### src/rtl/ex_pipeline_sequencer_if.sv
// Bundles the pipeline-control inputs and stage enable/flush outputs of the
// execution-stage sequencer. The master side is the pipeline/debug unit.
interface ex_pipeline_sequencer_if #(
    parameter int CNT_WIDTH = 32
);
    logic                 i_start;
    logic                 i_mode;
    logic                 i_step;
    logic                 i_clear;
    logic [4:0]           i_id_rs_addr;
    logic [4:0]           i_id_rt_addr;
    logic                 i_id_uses_rt;
    logic [4:0]           i_ex_rt_addr;
    logic                 i_ex_mem_read;
    logic                 i_ex_taken;
    logic                 i_ex_halt;
    logic                 o_pc_en;
    logic                 o_if_id_en;
    logic                 o_if_id_flush;
    logic                 o_id_ex_en;
    logic                 o_id_ex_flush;
    logic                 o_ex_mem_en;
    logic                 o_mem_wb_en;
    logic                 o_halted;
    logic [2:0]           o_state;
    logic [CNT_WIDTH-1:0] o_cycle_cnt;
    logic [CNT_WIDTH-1:0] o_stall_cnt;

    modport master (
        output i_start, i_mode, i_step, i_clear,
        output i_id_rs_addr, i_id_rt_addr, i_id_uses_rt,
        output i_ex_rt_addr, i_ex_mem_read, i_ex_taken, i_ex_halt,
        input  o_pc_en, o_if_id_en, o_if_id_flush, o_id_ex_en, o_id_ex_flush,
        input  o_ex_mem_en, o_mem_wb_en, o_halted, o_state,
        input  o_cycle_cnt, o_stall_cnt
    );

    modport slave (
        input  i_start, i_mode, i_step, i_clear,
        input  i_id_rs_addr, i_id_rt_addr, i_id_uses_rt,
        input  i_ex_rt_addr, i_ex_mem_read, i_ex_taken, i_ex_halt,
        output o_pc_en, o_if_id_en, o_if_id_flush, o_id_ex_en, o_id_ex_flush,
        output o_ex_mem_en, o_mem_wb_en, o_halted, o_state,
        output o_cycle_cnt, o_stall_cnt
    );
endinterface

### src/rtl/ex_pipeline_sequencer.sv
// Stall/flush/step controller for the 5-stage pipeline: run/step sequencing,
// load-use bubbles, taken-branch squash and HALT drain with debug counters.
module ex_pipeline_sequencer #(
    parameter int DRAIN_CYCLES = 2,
    parameter int CNT_WIDTH    = 32
) (
    input  logic                     clk,
    input  logic                     rst,
    ex_pipeline_sequencer_if.slave   bus
);
    localparam int DW = $clog2(DRAIN_CYCLES + 2);

    typedef enum logic [2:0] {
        S_IDLE   = 3'd0,
        S_RUN    = 3'd1,
        S_STEP   = 3'd2,
        S_DRAIN  = 3'd3,
        S_HALTED = 3'd4
    } state_t;

    state_t               r_state;
    logic [DW-1:0]        r_drain;
    logic                 r_step_prev;
    logic                 r_halted;
    logic [CNT_WIDTH-1:0] r_cycle_cnt;
    logic [CNT_WIDTH-1:0] r_stall_cnt;

    logic w_adv;
    logic w_exec;
    logic w_load_use;
    logic w_halt_take;
    logic w_stall;
    logic w_pc_en;
    logic w_if_id_en;
    logic w_if_id_flush;
    logic w_id_ex_en;
    logic w_id_ex_flush;
    logic w_ex_mem_en;
    logic w_mem_wb_en;

    assign w_load_use = bus.i_ex_mem_read && (bus.i_ex_rt_addr != 5'd0) &&
                        ((bus.i_ex_rt_addr == bus.i_id_rs_addr) ||
                         (bus.i_id_uses_rt && (bus.i_ex_rt_addr == bus.i_id_rt_addr)));

    always_comb begin
        w_adv = 1'b0;
        case (r_state)
            S_RUN:   w_adv = 1'b1;
            S_STEP:  w_adv = bus.i_step && !r_step_prev;
            S_DRAIN: w_adv = 1'b1;
            default: w_adv = 1'b0;
        endcase
    end

    assign w_exec      = w_adv && ((r_state == S_RUN) || (r_state == S_STEP));
    assign w_halt_take = w_exec && bus.i_ex_halt;
    assign w_stall     = w_exec && !bus.i_ex_halt && !bus.i_ex_taken && w_load_use;

    // Halt and drain share the stall pattern: front end frozen, bubble into EX.
    always_comb begin
        w_pc_en       = 1'b0;
        w_if_id_en    = 1'b0;
        w_if_id_flush = 1'b0;
        w_id_ex_en    = 1'b0;
        w_id_ex_flush = 1'b0;
        w_ex_mem_en   = 1'b0;
        w_mem_wb_en   = 1'b0;
        if (w_adv) begin
            w_id_ex_en  = 1'b1;
            w_ex_mem_en = 1'b1;
            w_mem_wb_en = 1'b1;
            if ((r_state == S_DRAIN) || bus.i_ex_halt || w_load_use) begin
                if ((r_state != S_DRAIN) && !bus.i_ex_halt && bus.i_ex_taken) begin
                    w_pc_en       = 1'b1;
                    w_if_id_en    = 1'b1;
                    w_if_id_flush = 1'b1;
                end
                w_id_ex_flush = 1'b1;
            end else begin
                w_pc_en       = 1'b1;
                w_if_id_en    = 1'b1;
                w_if_id_flush = bus.i_ex_taken;
                w_id_ex_flush = bus.i_ex_taken;
            end
        end
    end

    always_ff @(posedge clk) begin
        if (rst) begin
            r_state     <= S_IDLE;
            r_drain     <= '0;
            r_step_prev <= 1'b0;
            r_halted    <= 1'b0;
            r_cycle_cnt <= '0;
            r_stall_cnt <= '0;
        end else begin
            r_step_prev <= bus.i_step;
            if (w_adv) begin
                r_cycle_cnt <= r_cycle_cnt + CNT_WIDTH'(1);
            end
            if (w_stall) begin
                r_stall_cnt <= r_stall_cnt + CNT_WIDTH'(1);
            end
            case (r_state)
                S_IDLE: begin
                    if (bus.i_start) begin
                        r_state <= bus.i_mode ? S_STEP : S_RUN;
                    end
                end
                S_RUN, S_STEP: begin
                    if (w_halt_take) begin
                        r_drain <= DW'(DRAIN_CYCLES);
                        r_state <= S_DRAIN;
                    end
                end
                S_DRAIN: begin
                    r_drain <= r_drain - DW'(1);
                    if (r_drain <= DW'(1)) begin
                        r_state  <= S_HALTED;
                        r_halted <= 1'b1;
                    end
                end
                S_HALTED: begin
                    if (bus.i_clear) begin
                        r_state     <= S_IDLE;
                        r_halted    <= 1'b0;
                        r_cycle_cnt <= '0;
                        r_stall_cnt <= '0;
                    end
                end
                default: r_state <= S_IDLE;
            endcase
        end
    end

    assign bus.o_pc_en       = w_pc_en;
    assign bus.o_if_id_en    = w_if_id_en;
    assign bus.o_if_id_flush = w_if_id_flush;
    assign bus.o_id_ex_en    = w_id_ex_en;
    assign bus.o_id_ex_flush = w_id_ex_flush;
    assign bus.o_ex_mem_en   = w_ex_mem_en;
    assign bus.o_mem_wb_en   = w_mem_wb_en;
    assign bus.o_halted      = r_halted;
    assign bus.o_state       = r_state;
    assign bus.o_cycle_cnt   = r_cycle_cnt;
    assign bus.o_stall_cnt   = r_stall_cnt;
endmodule

### src/flat_wrapper.sv
// flat-port wrapper written by rule: the top's interface ports become plain ports
module ex_pipeline_sequencer_flat 
#(
    parameter int DRAIN_CYCLES = 2,
    parameter int CNT_WIDTH    = 32
)
  (clk, rst, bus_i_start, bus_i_mode, bus_i_step, bus_i_clear, bus_i_id_rs_addr, bus_i_id_rt_addr, bus_i_id_uses_rt, bus_i_ex_rt_addr, bus_i_ex_mem_read, bus_i_ex_taken, bus_i_ex_halt, bus_o_pc_en, bus_o_if_id_en, bus_o_if_id_flush, bus_o_id_ex_en, bus_o_id_ex_flush, bus_o_ex_mem_en, bus_o_mem_wb_en, bus_o_halted, bus_o_state, bus_o_cycle_cnt, bus_o_stall_cnt);
  ex_pipeline_sequencer_if #(.CNT_WIDTH(CNT_WIDTH)) bus_i ();
  input  logic clk;
  input  logic rst;
  input wire logic [$bits(bus_i.i_start)-1:0] bus_i_start;
  input wire logic [$bits(bus_i.i_mode)-1:0] bus_i_mode;
  input wire logic [$bits(bus_i.i_step)-1:0] bus_i_step;
  input wire logic [$bits(bus_i.i_clear)-1:0] bus_i_clear;
  input wire logic [$bits(bus_i.i_id_rs_addr)-1:0] bus_i_id_rs_addr;
  input wire logic [$bits(bus_i.i_id_rt_addr)-1:0] bus_i_id_rt_addr;
  input wire logic [$bits(bus_i.i_id_uses_rt)-1:0] bus_i_id_uses_rt;
  input wire logic [$bits(bus_i.i_ex_rt_addr)-1:0] bus_i_ex_rt_addr;
  input wire logic [$bits(bus_i.i_ex_mem_read)-1:0] bus_i_ex_mem_read;
  input wire logic [$bits(bus_i.i_ex_taken)-1:0] bus_i_ex_taken;
  input wire logic [$bits(bus_i.i_ex_halt)-1:0] bus_i_ex_halt;
  output wire logic [$bits(bus_i.o_pc_en)-1:0] bus_o_pc_en;
  output wire logic [$bits(bus_i.o_if_id_en)-1:0] bus_o_if_id_en;
  output wire logic [$bits(bus_i.o_if_id_flush)-1:0] bus_o_if_id_flush;
  output wire logic [$bits(bus_i.o_id_ex_en)-1:0] bus_o_id_ex_en;
  output wire logic [$bits(bus_i.o_id_ex_flush)-1:0] bus_o_id_ex_flush;
  output wire logic [$bits(bus_i.o_ex_mem_en)-1:0] bus_o_ex_mem_en;
  output wire logic [$bits(bus_i.o_mem_wb_en)-1:0] bus_o_mem_wb_en;
  output wire logic [$bits(bus_i.o_halted)-1:0] bus_o_halted;
  output wire logic [$bits(bus_i.o_state)-1:0] bus_o_state;
  output wire logic [$bits(bus_i.o_cycle_cnt)-1:0] bus_o_cycle_cnt;
  output wire logic [$bits(bus_i.o_stall_cnt)-1:0] bus_o_stall_cnt;
  assign bus_i.i_start = bus_i_start;
  assign bus_i.i_mode = bus_i_mode;
  assign bus_i.i_step = bus_i_step;
  assign bus_i.i_clear = bus_i_clear;
  assign bus_i.i_id_rs_addr = bus_i_id_rs_addr;
  assign bus_i.i_id_rt_addr = bus_i_id_rt_addr;
  assign bus_i.i_id_uses_rt = bus_i_id_uses_rt;
  assign bus_i.i_ex_rt_addr = bus_i_ex_rt_addr;
  assign bus_i.i_ex_mem_read = bus_i_ex_mem_read;
  assign bus_i.i_ex_taken = bus_i_ex_taken;
  assign bus_i.i_ex_halt = bus_i_ex_halt;
  assign bus_o_pc_en = bus_i.o_pc_en;
  assign bus_o_if_id_en = bus_i.o_if_id_en;
  assign bus_o_if_id_flush = bus_i.o_if_id_flush;
  assign bus_o_id_ex_en = bus_i.o_id_ex_en;
  assign bus_o_id_ex_flush = bus_i.o_id_ex_flush;
  assign bus_o_ex_mem_en = bus_i.o_ex_mem_en;
  assign bus_o_mem_wb_en = bus_i.o_mem_wb_en;
  assign bus_o_halted = bus_i.o_halted;
  assign bus_o_state = bus_i.o_state;
  assign bus_o_cycle_cnt = bus_i.o_cycle_cnt;
  assign bus_o_stall_cnt = bus_i.o_stall_cnt;
  ex_pipeline_sequencer #(.DRAIN_CYCLES(DRAIN_CYCLES), .CNT_WIDTH(CNT_WIDTH)) u_core (.clk(clk), .rst(rst), .bus(bus_i));
endmodule
### config.mk
export PLATFORM = ihp-sg13g2
export DESIGN_NAME = ex_pipeline_sequencer_flat
export DESIGN_NICKNAME = d
export VERILOG_FILES = /design/src/rtl/ex_pipeline_sequencer_if.sv /design/src/rtl/ex_pipeline_sequencer.sv /design/src/flat_wrapper.sv
export SDC_FILE = /design/constraint.sdc
export NUM_CORES = 1
export LEC_CHECK = 0
export BUFFER_PORTS_ARGS = -buffer_cell sg13g2_buf_2
export CAP_MARGIN = 20
export CORE_ASPECT_RATIO = 0.5
export CORE_UTILIZATION = 50
export DETAILED_ROUTE_END_ITERATION = 7
export PLACE_DENSITY = 0.82
export SLEW_MARGIN = 20
export SYNTH_ARGS = -nofsm -noshare
export SYNTH_HDL_FRONTEND = slang
export SYNTH_SLANG_ARGS = --single-unit
### constraint.sdc
create_clock -name clk -period 1.87 [get_ports clk]
set_input_delay 0.187 -clock clk [delete_from_list [all_inputs] [get_ports clk]]
set_output_delay 0.187 -clock clk [all_outputs]
set_load 0.005 [all_outputs]
==> impl_results.md, run 1 <==
* Status: complete, but fails checks
* Failing checks: max-fanout violations
* Dominant cell type by area after synthesis: dfrbpq_1
* Initial DRC count at about 170
* Dpl cells at about 590
* Cts repair resizes at 0
* CTS Buf Count at 17
* CP peak stage delay at approximately 250 ps
* Crit end category: flip-flop
* Fin crit period at ~1600 ps
* Relative slew slack at 86.1%
* Combinational power share at 4.1%
* Grt total ovfl at 0
* Fin nets at ~630
* TNS Setup at 0 ps
* Core area at 13300 sq um
* First-pass GRT wire length at approximately 21 mm
* Final Max Tran Viols at 0
* WP data required at a little over 2000 ps
* Number of remaining DRC errors at 0
* Ratio of routed vias to standard cells at just over 5
* H-tree depth at 4
* Top post-synthesis cells by area: dfrbpq_1 49%, xnor2_1 8.3%, nor2_1 7.8%, xor2_1 6.0%, nand3_1 3.0%
* Horiz. Die Dim at slightly above 200 um
* Vias in the first global route at 3317
* Placer Congestion at 0.500
* Synth top area share at 49.5%
* Switch share at between 15 and 20%
* Reg-to-Reg Start: u_core.bus.o_stall_cnt[2]
* Die Area at approximately 24000 sq um
* Post-Route WL at 13.4 mm
* IO Count at 100
* Achievable frequency at 617 MHz
* Final ANT Viol Nets at 0
* Mapped Cells at 425
* Clock network power share at between 40 and 50%
* Pre-antenna DRT Iters at 4
* WHS Endpoint: u_core.r_step_prev
* Metal2 WL at 7.89 mm
* Max VDD drop at between 0.006 and 0.007 V
* Final period util at 86.7%
* Core Util, Final at 69.3%
* Slack of the worst reg-to-reg path at 250 ps
* CTS clk-pin slew, worst paths at 30 ps
* Final setup vio count at 0
* Post-synthesis sequential area ratio at between 40% and 50%
* Mapped cell area at 7030 sq um
* Crit path cell chain: nand4_1, nor3_2, nand3_1, buf_1, nor4_2, nand3b_1, a21oi_1
* Final cell count without fillers at between 600 and 700
* Hold Crit Class: input pin to flip-flop
* Sequential power share at 51.3%
* Pleak at 306 nW
* Initial antenna violation count at 0
* Dpl hpwl at 10.3 mm
* Register Area at 3480 sq um
* Pins over their fanout limit at 1
* Yosys warns at 1
* Netlist cell types at 33
* Arrival time at the worst endpoint at 1790 ps
* Max-cap violations at 0
* Starting density of the core at between 50 and 60%
* Reg2Reg Depth at 7
* Ys flop type: dfrbpq_1
* CP Launch Type: flip-flop
* DR WL Metal4 at roughly 200 um
* FF-to-FF End: u_core.bus.o_stall_cnt[19]
* Share of layout cells above drive strength 1 at approximately 20%
* Gr usage total at 7.74%
* RSZ-0062 raised after global routing: no
* Fillcell total at 644
* N_taps at 0
* DR WL/cell at 21.8 um
* Area grow syn2layout at 30.6%
* Avg Synthesized Cell Area at approximately 17 sq um
* P_sw at 0.000642 W
* Worst Tran Pin Value at 348 ps
* Row count at 21
* Worst-path maximum fanout at 7
* Die Ht at 119 um
* Power per cell area at 444 nW/um^2
* Multi-input logic area at 3200 sq um
* N_diodes at 0
* Synthesized flop and latch total at 71
* Layout Skew at 9.75 ps
* Crit path max-delay cell type: nand3_1
* Hold wc startpoint: rst
* Clk buf depth at 2
* Metal3 wire length at 5.29 mm
* CTS tree: done
* Total number of vias at ~3200
* Clock Sinks at just over 70
* Crit path kind: flip-flop to flip-flop
* Hold path depth at 2
* Final hold vios at 0
* Largest net degree at the start of global routing at 17
* CTS Root Cell: buf_8
* Worst-Skew Late Latency at 300 ps
* Buffers on Ports at 99
* Int Pwr at 0.00344 W
-- logic make-up after synthesis --
kind of cell    share of synthesized area, %
other cells                            0.103
simple gates                            26.7
buf+inv                                 4.95
mux                                    0.516
flops                                   49.5
compound gates                          3.97
xor+xnor                                14.2
-- layer usage --
| metal | up-vias | share of wire (%) | global-route usage (%) |
|---|---|---|---|
| Metal3 | 34 | 40 | 11.2 |
| Metal1 | 1779 | - | - |
| Metal5 | - | 0 | 0 |
| Metal2 | 1363 | 59 | 21.1 |
| Metal4 | 0 | 1.5 | 0 |
-- power groups by stage --
stage,Combinational [W],Clock [W],Sequential (W)
2_1_floorplan,0.000108,0,0.00210
3_3_place_gp,0.000162,0,0.00211
3_5_place_dp,0.000165,0,0.00211
4_1_cts,0.000166,0.00185,0.00209
5_1_grt,0.000188,0.00192,0.00209
6_report,0.000168,0.00182,0.00209
-- area by class of cell --
class / instances / share of cell area, %
Multi-Input combinational cell: 304 / 34.8
Clock buffer: 17 / 8.16
Timing Repair Buffer: 124 / 11.9
Inverter: 19 / 1.15
Clock inverter: 9 / 0.533
Tie cell: 71 / 5.61
Sequential cell: 71 / 37.9
-- worst max-delay path, delay by kind of cell (launching register included) --
family / cells / cell delay (ps)
AO/OA/AOI/OAI: 1 / 90
AND/OR/NAND/NOR: 5 / 1000
flip-flops: 1 / 220
buffers and inverters: 1 / 190
-- Yosys cell counts, types with 3 or more instances --
| master | number |
|---|---|
| a21oi_1 | 8 |
| xnor2_1 | 40 |
| buf_2 | 6 |
| nor2b_1 | 3 |
| o21ai_1 | 11 |
| nor2_1 | 76 |
| nand4_1 | 15 |
| xor2_1 | 29 |
| nor3_1 | 17 |
| or3_1 | 4 |
| dfrbpq_1 | 71 |
| or2_1 | 4 |
| inv_1 | 18 |
| a21o_1 | 3 |
| nand2_1 | 20 |
| nand3_1 | 23 |
| and2_1 | 6 |
| nor4_1 | 18 |
| buf_1 | 22 |
| nor3_2 | 3 |
| or4_1 | 3 |
| and4_1 | 6 |
-- cell usage in the layout, fill, tap and decap left out, types with 2 or more instances in the layout --
cell type,count
nor2b_1,3
nand4_1,15
nand3b_1,2
or4_1,3
xnor2_1,40
buf_1,23
buf_2,100
nor4_1,18
nor2_1,76
nor3_2,3
and2_1,6
nor4_2,2
nand3_1,23
dfrbpq_1,71
a21o_1,3
buf_16,16
tiehi,71
a21oi_2,2
a221oi_1,2
inv_1,27
and4_1,6
mux2_1,2
o21ai_1,11
or2_1,4
xor2_1,29
a21oi_1,8
nand2_1,20
or3_1,4
and3_1,2
nor3_1,17
nand2b_1,2
-- stage by stage --
stage	worst slack [ps]	instance area (sq um)	hold WS, ps	total power [W]
after floorplan	494	7540	240	0.00221
after global placement	269	8370	280	0.00227
after detailed placement	261	8370	282	0.00227
after CTS	192	9170	22.5	0.00411
after global routing	95.3	9180	17.1	0.00420
final	249	9180	32.4	0.00408
-- worst max-delay path by stage --
stage | start | to | slack, ps | cells past startpoint
global route | u_core.bus.o_stall_cnt[13] | u_core.bus.o_stall_cnt[27] | 100 | 7
global placement | u_core.bus.o_stall_cnt[13] | u_core.bus.o_stall_cnt[26] | 270 | 6
finish | u_core.bus.o_stall_cnt[2] | u_core.bus.o_stall_cnt[19] | 250 | 7
CTS | u_core.bus.o_stall_cnt[13] | u_core.bus.o_stall_cnt[27] | 190 | 6
detailed placement | u_core.bus.o_stall_cnt[13] | u_core.bus.o_stall_cnt[26] | 260 | 6
floorplan | u_core.bus.o_state[0] | u_core.bus.o_stall_cnt[21] | 490 | 9
-- flip-flops by register name, summed over array words and instances, names as in the netlist --
register and count:
u_core.bus.o_cycle_cnt 32, u_core.bus.o_halted 1, u_core.bus.o_stall_cnt 32, u_core.bus.o_state 3, u_core.r_drain 2, u_core.r_step_prev 1
-- repair_timing --
item / in CTS / in global routing
setup buffers: 0 / 1
setup endpoints to repair: 0 / 4
hold buffers: 0 / 0
Note: power is estimated with default switching activity, not from simulation.
==> inputs of run 2 (changes only) <==
CELL_PAD_IN_SITES_DETAIL_PLACEMENT = 1   (was not set)
CELL_PAD_IN_SITES_GLOBAL_PLACEMENT = 1   (was not set)
CORE_UTILIZATION = 44   (was 50)
CTS_BUF_LIST = sg13g2_buf_8   (was not set)
PLACE_DENSITY = 0.89   (was 0.82)
==> run 2 against run 1 <==
Net effect:
- the run still ends with max-fanout violations unresolved
- cell count grew 0.33%
- hold slack improved by 65 ps
- die area increased by 10%
- fmax is 1.6% higher
- count of clock-buffer cells in the layout did not move
- first-iteration DRC count grew 3.6%
- clock skew shrank 5.9 ps
- setup slack better by 26 ps
- sequential share of layout area rose by 1.4 points
- cell area shrank 3.7%
- critical path depth grew 1
- sequential cell count did not move
- critical path type unchanged
- critical endpoint is now u_core.bus.o_stall_cnt[3]
- largest power group unchanged
==> impl_results.md, run 2 (synthesis results as in run 1) <==
* Final ANT Viol Nets at 0 (unchanged)
* Arrival time at the worst endpoint at 1700 ps (-90 ps)
* Pleak at 393 nW (+29%)
* Final hold vios at 0 (unchanged)
* N_taps at 0 (unchanged)
* P_sw at 0.000558 W (-13%)
* Most frequent cells in the layout: 99 x buf_2, 76 x nor2_1, 71 x dfrbpq_1, 71 x tiehi, 40 x xnor2_1
* Grt total ovfl at 0 (unchanged)
* Worst path most repeated cell: buf_1
* N_diodes at 0 (unchanged)
* Fin crit period at 1590 ps (-25.5 ps)
* Worst setup margin at 275 ps (+25.5 ps)
* Tot Pwr at 0.00338 W (-17%)
* Commonest non-fill, non-tap cell in the layout: buf_2
* Clk buf depth at 2 (unchanged)
* Worst-path maximum fanout at 8 (+1)
* Final setup vio count at 0 (unchanged)
* H-tree depth at 4 (unchanged)
* Clock Sinks at 71 (unchanged)
* Crit path max-delay cell type: or4_1
* Number of remaining DRC errors at 0 (unchanged)
* Crit path kind: flip-flop to flip-flop
* Worst Tran Pin Value at 327 ps (-21.6 ps)
* Die Ht at 124 um (+4.7%)
* Power per cell area at 382 nW/um^2 (-14%)
* Hold Crit Class: input pin to flip-flop
* Cts repair resizes at 0 (unchanged)
* WP data required at 1980 ps (-60 ps)
* Die Area at 26600 sq um (+10%)
* Max VDD drop at 0.00815 V (+28%)
* Max-cap violations at 0 (unchanged)
* Final period util at 85.3% (-1.4 points)
* DR WL/cell at 24.2 um (+11%)
* Achievable frequency at 627 MHz (+1.6%)
* CTS Buf Count at 17 (unchanged)
* Largest net degree at the start of global routing at 17 (unchanged)
* Crit path cell chain: inv_1, mux2_1, or4_1, buf_1, buf_1, nor4_1, xnor2_1, nor2_1
* Horiz. Die Dim at 214 um (+5.5%)
* Failing checks: max-fanout violations
* RSZ-0062 raised after global routing: no
* Status: complete, but fails checks
* Layout Skew at 3.86 ps (-5.90 ps)
* Placer Congestion at 0.494 (-1.3%)
* Relative slew slack at 87.0% (+0.86 points)
* Largest delay share family, worst path: simple AND/OR/NAND/NOR gates
* Switch share at 16.5% (+0.79 points)
* Core area at 15500 sq um (+17%)
* Post-Route WL at 14.9 mm (+12%)
* Buf/Inv on CP at 3 (+2)
* TNS Setup at 0 ps (unchanged)
* Pre-CTS setup slack at 209 ps (-52.2 ps)
* CTS tree: done
* Gr usage total at 7.73% (-0.0099 points)
* IO Count at 100 (unchanged)
* Initial DRC count at 175 (+3.6%)
* Pins over their fanout limit at 1 (unchanged)
* Starting density of the core at 45.4% (-7.6 points)
* CP Launch Type: flip-flop
* Clock network power share at 33.0% (-12 points)
* Area grow syn2layout at 25.8%
* Crit end category: flip-flop
* Ratio of routed vias to standard cells at 5.41 (+4.8%)
* Row count at 23 (+9.5%)
* Combinational power share at 5.1% (+1.0 points)
* Pre-antenna DRT Iters at 4 (unchanged)
* CTS Root Cell: buf_8
* Final Max Tran Viols at 0 (unchanged)
* Hold-fix buffers, CTS at 0 (unchanged)
* Total number of vias at 3339 (+5.1%)
* Share of layout cells above drive strength 1 at 20.3% (-0.23 points)
* CP peak stage delay at 280 ps (+30 ps)
* Fillcell total at 1070 (+66%)
* First-pass GRT wire length at 23.5 mm (+10%)
* CTS clk-pin slew, worst paths at 30 ps (about the same)
* Vias in the first global route at 3588 (+8.2%)
* Worst-Skew Late Latency at 230 ps (-70 ps)
* Initial antenna violation count at 0 (unchanged)
* Fin nets at 635 (+0.32%)
* Buffers on Ports at 99 (unchanged)
* Sequential power share at 61.8% (+10 points)
* Dpl hpwl at 11.9 mm (+16%)
* Int Pwr at 0.00282 W (-18%)
-- run 2: changes by cell type in the layout (fill, tap and decap cells not counted), sizes merged --
cell | previous run | this run
buf | 141 | 143
-- run 2: timing repair --
| item | 4_1_cts | 5_1_grt |
|---|---|---|
| endpoints found under the setup margin | 0 | 1 |
| hold endpoints to repair | 0 | 0 |
| setup buffers | 0 | 1 |
-- run 2: power groups by stage --
| stage | Clock, W | Combinational (W) | Sequential [W] |
|---|---|---|---|
| 2_1_floorplan | 0 | 0.000108 | 0.00210 |
| 3_3_place_gp | 0 | 0.000165 | 0.00211 |
| 3_5_place_dp | 0 | 0.000171 | 0.00211 |
| 4_1_cts | 0.00114 | 0.000172 | 0.00209 |
| 5_1_grt | 0.00121 | 0.000196 | 0.00209 |
| 6_report | 0.00112 | 0.000174 | 0.00209 |
-- run 2: worst paths after layout --
check,end,from,depth (start not counted),slack (ps)
setup / recovery,u_core.bus.o_stall_cnt[3],u_core.bus.o_state[0],8,280
hold / removal,u_core.bus.o_state[2],rst,2,100
setup reg to reg,u_core.bus.o_stall_cnt[3],u_core.bus.o_state[0],8,280
hold reg to reg,u_core.bus.o_halted,u_core.bus.o_halted,2,290
-- run 2: worst register-to-register path: stages, from the launching register on --
cell and delay [ps]:
dfrbpq_1 240, inv_1 90, mux2_1 170, or4_1 280, buf_1 190, buf_1 160, nor4_1 160, xnor2_1 130
nor2_1 50
-- run 2: cell type report --
class	instances	area (sq um)	share of cell area (%)
flip-flops and latches	71	3480	39.3
multi-input cells	304	3200	36.1
repair buffers	126	1100	12.4
tie cells	71	515	5.82
clock buffers	17	401	4.53
inverters	19	105	1.19
clock inverters	9	49.0	0.554
-- run 2: stage by stage --
step	hold WS [ps]	util, %	instances	cell area (sq um)
6_report	97.9	57.1	617	8850
5_1_grt	84.2	57.1	617	8850
4_1_cts	83.5	57.0	616	8830
3_5_place_dp	284	54.1	590	8380
3_3_place_gp	283	54.1	590	8380
2_1_floorplan	240	-	495	7540
-- run 2: per-layer routing --
layer   wire, um  share of wire [%]  global-route usage, %
Metal3      5750                 38                   10.9
Metal2      8950                 60                   21.1
Metal5         0                  0                      0
Metal4       232                1.6                 0.0334
==> inputs of run 3 (changes only) <==
CORE_ASPECT_RATIO = not set   (was 0.5)
==> run 3 against run 2 <==
Net effect:
- the flow still finishes with violations (max-fanout violations)
- sequential power about the same
- die area decreased by 2.0%
- non-clock buffer count rose by 2
- via count is 0.18% lower
- count of clock-buffer cells in the layout unchanged
- clock skew hardly changed
- hold slack improved by 16 ps
- power fell by 0.18%
- register-to-register slack worse by 70 ps
- cell count increased by 0.32%
- clock power about the same
- global-route usage up 0.27 points
- critical path type unchanged
- largest cell class unchanged
==> impl_results.md, run 3 (synthesis results as in run 1) <==
* Hold Crit Class: input pin to flip-flop
* Top Usage Layer GRT: Metal2
* Post-Route WL at 14.9 mm (-0.37%)
* Metal2 Usage GRT at 21.7% (+0.66 points)
* Worst setup margin at 205 ps (-69.6 ps)
* Pins over their fanout limit at 1 (unchanged)
* Hold_ws at 114 ps (+15.8 ps)
* Total number of vias at 3333 (-0.18%)
* Share of layout cells above drive strength 1 at 20.5% (+0.26 points)
* Row count at 33 (+43%)
* Achievable frequency at 601 MHz (-4.2%)
* RSZ-0062 raised after global routing: no
* Power per cell area at 381 nW/um^2 (-0.32%)
* Gr usage total at 8.00% (+0.27 points)
* GR Layer Usage Metal4 at 0% (-0.033 points)
* Pleak at 399 nW (+1.6%)
* Pre-CTS setup slack at 194 ps (-14.6 ps)
* Arrival time at the worst endpoint at 1770 ps (+70 ps)
* Crit path cell chain: inv_1, mux2_1, or4_1, buf_2, buf_1, nor4_1, xnor2_1, nor2_1
* Worst-path maximum fanout at 8 (unchanged)
* CTS clk-pin slew, worst paths at 30 ps (about the same)
* Multi-input logic area at 3200 sq um (unchanged)
* Final Max Tran Viols at 0 (unchanged)
* DP Area at 8380 sq um (about the same)
* Crit path max-delay cell type: or4_1
* Pre-antenna DRT Iters at 4 (unchanged)
* Horiz. Die Dim at 161 um (-24%)
* CTS Root Cell: buf_8
* Fillcell total at 1099 (+2.7%)
* CTS tree: done
* Hold-fix buffers, CTS at 0 (unchanged)
* Metal3 Track Usage GR at 11.5% (+0.56 points)
* Starting density of the core at 44.8% (-0.59 points)
* Ratio of routed vias to standard cells at 5.38 (-0.50%)
* Crit end category: flip-flop
* Status: complete, but fails checks
* Failing checks: max-fanout violations
* Max VDD drop at 0.00703 V (-14%)
* Fin nets at 637 (+0.31%)
* Largest net degree at the start of global routing at 17 (unchanged)
* Most frequent cells in the layout: 102 x buf_2, 76 x nor2_1, 71 x dfrbpq_1, 71 x tiehi, 40 x xnor2_1
* Dpl hpwl at 11.6 mm (-2.8%)
* Clock Sinks at 71 (unchanged)
* Area grow syn2layout at 26.0%
* First-pass GRT wire length at 24.0 mm (+1.8%)
* Worst Tran Pin Value at 360 ps (+33.2 ps)
* DR WL/cell at 24.0 um (-0.69%)
* Design Area, Final at 8860 sq um (+0.14%)
* WP data required at 1970 ps (about the same)
* Worst-Skew Late Latency at 230 ps (about the same)
* Final hold vios at 0 (unchanged)
* N_diodes at 0 (unchanged)
* Crit path kind: flip-flop to flip-flop
* Initial antenna violation count at 0 (unchanged)
* Grt total ovfl at 0 (unchanged)
* Vias in the first global route at 3608 (+0.56%)
* Commonest non-fill, non-tap cell in the layout: buf_2
* Die Ht at 161 um (+30%)
* Final setup vio count at 0 (unchanged)
* H-tree depth at 4 (unchanged)
* Initial DRC count at 120 (-31%)
* Register Area at 3480 sq um (unchanged)
* Number of remaining DRC errors at 0 (unchanged)
* Relative slew slack at 85.6% (-1.3 points)
* Buffers on Ports at 99 (unchanged)
* Die Area at 26100 sq um (-2.0%)
* CTS Buf Count at 17 (unchanged)
* TNS Setup at 0 ps (unchanged)
* Layout Skew at 4.27 ps (+0.416 ps)
* CP peak stage delay at 320 ps (+40 ps)
* IO Count at 100 (unchanged)
* CP Launch Type: flip-flop
* Final ANT Viol Nets at 0 (unchanged)
* Max-cap violations at 0 (unchanged)
* Placer Congestion at 0.560 (+14%)
* Core area at 15700 sq um (+1.3%)
* N_taps at 0 (unchanged)
* Final period util at 89.0% (+3.7 points)
* Cts repair resizes at 0 (unchanged)
* Fin crit period at 1660 ps (+69.6 ps)
* Clk buf depth at 2 (unchanged)
run 3: power breakdown:
part           total [W]  switching [W]  internal (W)
clock            0.00111       0.000436      0.000675
combinational   0.000171       0.000103     0.0000677
sequential       0.00209      0.0000140       0.00208
total            0.00337       0.000553       0.00282
run 3: cell type report:
cell class | instances | share of cell area (%)
Multi-Input combinational cell | 304 | 36.1
Inverter | 19 | 1.19
Sequential cell | 71 | 39.3
Tie cell | 71 | 5.82
Timing Repair Buffer | 128 | 12.6
Clock inverter | 9 | 0.553
Clock buffer | 17 | 4.53
run 3: routing by layer:
metal / routed length (um) / share of wire (%) / vias up
Metal4: 164 / 1.1 / 0
Metal3: 6010 / 40 / 42
Metal1: - / - / 1792
Metal2: 8700 / 58 / 1499
Metal5: 0 / 0 / -
run 3: path summary, 6_finish.rpt:
check / from / depth (start not counted) / end / slack, ps
setup / recovery: u_core.bus.o_state[0] / 8 / u_core.bus.o_stall_cnt[3] / 210
hold / removal: rst / 2 / u_core.r_step_prev / 110
hold reg to reg: u_core.bus.o_halted / 2 / u_core.bus.o_halted / 300
setup reg to reg: u_core.bus.o_state[0] / 8 / u_core.bus.o_stall_cnt[3] / 210
run 3: worst max-delay path: cells and delay by family (launching register included):
| kind | cells | cell delay [ps] |
|---|---|---|
| simple gates | 3 | 540 |
| mux | 1 | 180 |
| flops | 1 | 240 |
| xor+xnor | 1 | 150 |
| buf+inv | 3 | 420 |
run 3: repair_timing:
item                                   4_1_cts  5_1_grt
setup buffers                                0        4
setup endpoints to repair                    0        2
endpoints found under the hold margin        0        0
run 3: per-stage QoR:
| step | utilization (%) | std cells | power, W |
|---|---|---|---|
| 2_1_floorplan | - | 495 | 0.00221 |
| 5_1_grt | 56.5 | 619 | 0.00349 |
| 3_3_place_gp | 53.4 | 589 | 0.00227 |
| 4_1_cts | 56.3 | 615 | 0.00340 |
| 6_report | 56.5 | 619 | 0.00337 |
| 3_5_place_dp | 53.4 | 589 | 0.00228 |
